### src/rtl/inst_queue.sv
// inst_queue: in-order circular buffer between fetch and the two decoders.
// Takes up to two fetched instructions per cycle. Presents the two oldest
// entries to decode and retires zero, one or two of them per cycle.
// A redirect flush empties the queue in a single cycle.
module inst_queue #(
   parameter int DEPTH = 16,
   parameter int PTR_W = $clog2(DEPTH)
) (
   input  logic        clk,
   input  logic        rst_n,
   input  logic        flush,
   input  logic [1:0]  in_valid,
   input  logic [31:0] in_pc0,
   input  logic [31:0] in_pc1,
   input  logic [31:0] in_inst0,
   input  logic [31:0] in_inst1,
   input  logic        in_exc0,
   input  logic        in_exc1,
   input  logic [6:0]  in_exc_cause0,
   input  logic [6:0]  in_exc_cause1,
   output logic        in_ready,
   output logic [1:0]  out_valid,
   output logic [31:0] out_pc0,
   output logic [31:0] out_pc1,
   output logic [31:0] out_inst0,
   output logic [31:0] out_inst1,
   output logic        out_exc0,
   output logic        out_exc1,
   output logic [6:0]  out_exc_cause0,
   output logic [6:0]  out_exc_cause1,
   input  logic [1:0]  out_pop
);

   localparam logic [PTR_W:0] READY_MAX = (PTR_W+1)'(DEPTH - 2);
   localparam logic [PTR_W:0] TWO       = (PTR_W+1)'(2);

   // Entry storage, split by field
   logic [31:0]      r_pcMem    [DEPTH];
   logic [31:0]      r_instMem  [DEPTH];
   logic             r_excMem   [DEPTH];
   logic [6:0]       r_causeMem [DEPTH];

   logic [PTR_W-1:0] r_wrPtr;
   logic [PTR_W-1:0] r_rdPtr;
   logic [PTR_W:0]   r_count;

   logic             w_valid0;
   logic             w_valid1;
   logic             w_push0;
   logic             w_push1;
   logic             w_pop0;
   logic             w_pop1;
   logic [1:0]       w_pushCnt;
   logic [1:0]       w_popCnt;
   logic [PTR_W-1:0] w_wrIdx1;
   logic [PTR_W-1:0] w_rdIdx1;

   // Readiness comes only from the registered count, so fetch never sees a
   // combinational path from decode's pop or from its own valids.
   assign in_ready  = (r_count <= READY_MAX);
   assign w_valid0  = (r_count != '0);
   assign w_valid1  = (r_count >= TWO);
   assign out_valid = {w_valid1, w_valid0};

   // Slot 1 lands right after slot 0 only when slot 0 actually wrote.
   assign w_push0   = in_ready & in_valid[0];
   assign w_push1   = in_ready & in_valid[1];
   assign w_pushCnt = {1'b0, w_push0} + {1'b0, w_push1};
   assign w_wrIdx1  = r_wrPtr + PTR_W'(in_valid[0]);

   // Pops are masked to the legal in-order subset of what is presented.
   assign w_pop0    = out_pop[0] & w_valid0;
   assign w_pop1    = out_pop[1] & w_pop0 & w_valid1;
   assign w_popCnt  = {1'b0, w_pop0} + {1'b0, w_pop1};
   assign w_rdIdx1  = r_rdPtr + PTR_W'(1);

   // Head slots are read straight out of storage and forced to zero when empty.
   assign out_pc0        = w_valid0 ? r_pcMem[r_rdPtr]     : '0;
   assign out_inst0      = w_valid0 ? r_instMem[r_rdPtr]   : '0;
   assign out_exc0       = w_valid0 ? r_excMem[r_rdPtr]    : 1'b0;
   assign out_exc_cause0 = w_valid0 ? r_causeMem[r_rdPtr]  : '0;
   assign out_pc1        = w_valid1 ? r_pcMem[w_rdIdx1]    : '0;
   assign out_inst1      = w_valid1 ? r_instMem[w_rdIdx1]  : '0;
   assign out_exc1       = w_valid1 ? r_excMem[w_rdIdx1]   : 1'b0;
   assign out_exc_cause1 = w_valid1 ? r_causeMem[w_rdIdx1] : '0;

   // Write accepted fetch slots into storage; a flush cycle discards them
   always_ff @(posedge clk) begin
      if (!flush) begin
         if (w_push0) begin
            r_pcMem[r_wrPtr]    <= in_pc0;
            r_instMem[r_wrPtr]  <= in_inst0;
            r_excMem[r_wrPtr]   <= in_exc0;
            r_causeMem[r_wrPtr] <= in_exc_cause0;
         end
         if (w_push1) begin
            r_pcMem[w_wrIdx1]    <= in_pc1;
            r_instMem[w_wrIdx1]  <= in_inst1;
            r_excMem[w_wrIdx1]   <= in_exc1;
            r_causeMem[w_wrIdx1] <= in_exc_cause1;
         end
      end
   end

   // Advance pointers and occupancy; flush outranks both push and pop
   always_ff @(posedge clk or negedge rst_n) begin
      if (!rst_n) begin
         r_wrPtr <= '0;
         r_rdPtr <= '0;
         r_count <= '0;
      end else if (flush) begin
         r_wrPtr <= '0;
         r_rdPtr <= '0;
         r_count <= '0;
      end else begin
         r_wrPtr <= r_wrPtr + PTR_W'(w_pushCnt);
         r_rdPtr <= r_rdPtr + PTR_W'(w_popCnt);
         r_count <= r_count + (PTR_W+1)'(w_pushCnt) - (PTR_W+1)'(w_popCnt);
      end
   end

endmodule

### config.mk
export PLATFORM = asap7
export DESIGN_NAME = inst_queue
export DESIGN_NICKNAME = d
export VERILOG_FILES = /design/src/rtl/inst_queue.sv
export SDC_FILE = /design/constraint.sdc
export NUM_CORES = 2
export LEC_CHECK = 0
export BUFFER_PORTS_ARGS = -buffer_cell BUFx3_ASAP7_75t_R
export CELL_PAD_IN_SITES_DETAIL_PLACEMENT = 1
export CELL_PAD_IN_SITES_GLOBAL_PLACEMENT = 2
export CORE_MARGIN = 2.5
export CORE_UTILIZATION = 41
export CORNER = TC
export DETAILED_ROUTE_END_ITERATION = 6
export PLACE_DENSITY_LB_ADDON = 0.2
export SYNTH_ARGS = -nofsm -noshare
export SYNTH_HDL_FRONTEND = slang
export SYNTH_SLANG_ARGS = --single-unit
### constraint.sdc
# times in ps, capacitances in fF
create_clock -name clk -period 541 [get_ports clk]
set_clock_uncertainty 15 [all_clocks]
set_input_delay 27.05 -clock clk [delete_from_list [all_inputs] [get_ports clk]]
set_output_delay 27.05 -clock clk [all_outputs]
set_load 2 [all_outputs]
==> metrics.yaml <==
clockRootBuffer: "BUFx16f"
io_pins: 298
design.core.area_um2: 3010
grt.busiest_layer: "M2"
crit_path_frequent_cell: "OA211x2"
drt_iter0_drc: 4115
post-synth-top-count-cell: "OA21x2"
drc: 1
maxCapViolations: 0
dpl-instance-area_um2: 1220
gp_congestion: 0.589
routed_wl_mm: 58.7
setup_viol: 75
fin_setup_tns_ps: -4195
netlist.top_cell.by_area: "DFFHQNx1"
cts.sinks: 1165
synth_top_area_share_pct: 27.0
fmax_mhz: 1510
synth_area_leaders: "DFFHQNx1 27%, OA21x2 11%, AOI21x1 9.1%"
hp-class: "in -> reg"
grt_first_pass_wirelength_mm: 76.5
cts_buffer_depth: 4
fill_cells: 19700
hpwl_mm: 29.0
use_m2_pct: 38.8
utilization_pct: 46.3
path_class: "reg -> out"
status: "finished, violations left"
grt_pass1_vias: 105000
nets: 11200
ys_ff_latch: 1165
avgViaCountPerCell: 10.7
fin_crit_ps: 663
worst_slack_ps: -122
die_h_um: 60.0
drtPass1Iterations: 7
synthFlopType: "DFFHQNx1"
grt_overflow: 0
vdd_ir_drop_max_mv: 5.38
port_buffers: 297
ys_warn_count: 1
grt_max_degree: 145
slowest_stage: "BUFx12f"
critical_path_buf_inv_count: 4
slew_headroom_pct: -29.6
arrival_ps: 621
violations: "DRC, slew limit, setup timing"
wire_per_inst_um: 4.99
area_growth_pct: 12.2
worstMarginPinSlew_ps: 415
clk_pin_slew_ps: 16
initial_core_util_pct: 41.2
h-tree-depth: 3
rsz0062_at_grt: "true"
crit_family: "buffers and inverters"
yosysSeqAreaShare_pct: 27.4
postSynthCellCount: 10600
ant_nets: 0
cp.required_ps: 499
syn_area_per_cell_um2: 0.118
slowest_delay_ps: 77
synthTopCellsByCount: "1354 x OA21x2, 1208 x BUFx2, 1152 x DFFHQNx1"
antenna_cells: 0
startpoint_type: "flop"
endpoint_kind: "output pin"
fin_crit_sh_pct: 123
ys_types: 50
syn-cell-area_um2: 1240
p_per_area_nw_per_um2: 12000
critPathMaxFanout: 37
grt_use_total_pct: 17.9
cts_tree: "done"
die_w_um: 60.0
finalHoldViolations: 0
clkLatencyLatePin_ps: 126
synthArstFlopShare_pct: 1.12
grt_use_m3_pct: 37.9
power.leakage_nw: 1430
die_area_um2: 3600
drive_gt1_share_pct: 39.8
use_m4_pct: 6.17
worstPathCellList: "BUFx6f -> BUFx24 -> BUFx12f -> OA211x2 -> OA21x2 -> AO21x1 -> OA211x2 -> BUFx3"
finalInstanceArea_um2: 1390
row_count: 203
cts_buffers: 78
slew_viol_final: 153
vias: 125000
[worst paths after layout]
check / from / end / slack (ps) / cells after the start
max: r_rdPtr[2]$_DFF_PN0_ / out_pc0[31] / -122 / 8
min: in_inst1[24] / r_instMem[7][24]$_DFFE_PP_ / 22 / 7
max reg2reg: r_wrPtr[2]$_DFF_PN0_ / r_pcMem[5][6]$_DFFE_PP_ / -11 / 9
min reg2reg: r_instMem[1][26]$_DFFE_PP_ / r_instMem[1][26]$_DFFE_PP_ / 55 / 2
max in group asynchronous: rst_n / r_count[0]$_DFF_PN0_ / 445 / 9
min in group asynchronous: rst_n / r_wrPtr[2]$_DFF_PN0_ / 32 / 9
[cell type report]
class	count	area [um2]	area share, %
inverters	722	32.2	2.31
repair inverters	4	1.06	0.0763
repair buffers	1808	192	13.8
clock inverters	17	1.74	0.124
multi-input cells	7301	767	55.0
flip-flops and latches	1165	341	24.5
tie cells	13	0.569	0.0408
clock buffers	115	40.1	2.88
well taps	611	17.8	1.28
[cells in the final DEF (no fill, tap or decap), types with 14 or more instances in the layout]
| cell | Yosys | layout |
|---|---|---|
| OA21x2 | 1354 | 1354 |
| DFFHQNx1 | 1152 | 1152 |
| BUFx2 | 1208 | 1014 |
| AOI21x1 | 964 | 964 |
| OA211x2 | 934 | 934 |
| OR3x1 | 831 | 831 |
| AO21x1 | 815 | 813 |
| NAND2x1 | 762 | 758 |
| INVx1 | 721 | 716 |
| AO221x1 | 628 | 628 |
| AND3x1 | 457 | 457 |
| BUFx3 | 131 | 402 |
| BUFx6f | 10 | 176 |
| AND2x2 | 111 | 98 |
| NOR2x1 | 99 | 96 |
| BUFx24 | 0 | 94 |
| AO32x1 | 76 | 75 |
| BUFx12f | 1 | 68 |
| BUFx16f | 0 | 66 |
| OAI21x1 | 51 | 51 |
| AO22x1 | 53 | 49 |
| BUFx10 | 0 | 45 |
| BUFx8 | 0 | 29 |
| AOI22x1 | 23 | 23 |
| BUFx4f | 12 | 23 |
| OR2x2 | 22 | 21 |
| OR4x1 | 22 | 21 |
| AND2x4 | 8 | 18 |
| AOI211x1 | 17 | 17 |
| OAI22x1 | 14 | 14 |
[flip-flops by register name, summed over array words and instances, names as in the netlist]
| signal | flops |
|---|---|
| r_count | 5 |
| r_pcMem | 512 |
| r_rdPtr | 4 |
| r_causeMem | 112 |
| r_instMem | 512 |
| r_excMem | 16 |
| r_wrPtr | 4 |
[metrics by stage]
stage	worst slack [ps]	power, mW	hold slack [ps]	std cells
2_1_floorplan	74.8	11.2	-9.11	10600
3_3_place_gp	41.5	12.8	19.5	10400
3_5_place_dp	55.9	12.8	19.6	10400
4_1_cts	-15.5	16.4	0.0661	11700
5_1_grt	-125	17.2	13.3	11800
6_report	-122	16.8	21.6	11800
[logic make-up after synthesis]
| group | count (synthesis) | synth area share [%] |
|---|---|---|
| AOI/OAI and AO/OA | 4938 | 44.6 |
| buffers and inverters | 2097 | 10.9 |
| and+or+nand+nor | 2345 | 16.8 |
| adders and majority gates | 4 | 0.0599 |
| xor gates and xnor gates | 14 | 0.182 |
| other | 1 | 0.00352 |
| DFF | 1165 | 27.4 |
[power breakdown]
group          switching (mW)  internal (mW)
Sequential              0.723           3.85
Combinational            4.34           5.14
Clock                    1.06           1.67
Total                    6.12           10.7
[repair_timing]
action	CTS	global route
pin swaps	91	62
setup endpoints to repair	145	144
cloned	76	47
hold endpoints to repair	1178	0
gates resized for setup	363	116
setup buffers	53	34
hold buffers	1003	0
[per-layer routing]
| metal | vias to the layer above | wire length (um) |
|---|---|---|
| M1 | 39500 | - |
| M2 | 70900 | 18500 |
| M3 | 13500 | 28600 |
| M4 | 1445 | 9430 |
| M5 | 28 | 2020 |
| M6 | 6 | 31 |
| M7 | - | 22 |
[tightest hold or removal path, stage by stage]
cell    delay (ps)
BUFx2           15
BUFx2           17
BUFx2           17
BUFx3           16
BUFx2           17
BUFx2           31
OA21x2          30
No activity file was read; power rests on OpenSTA's default activity.
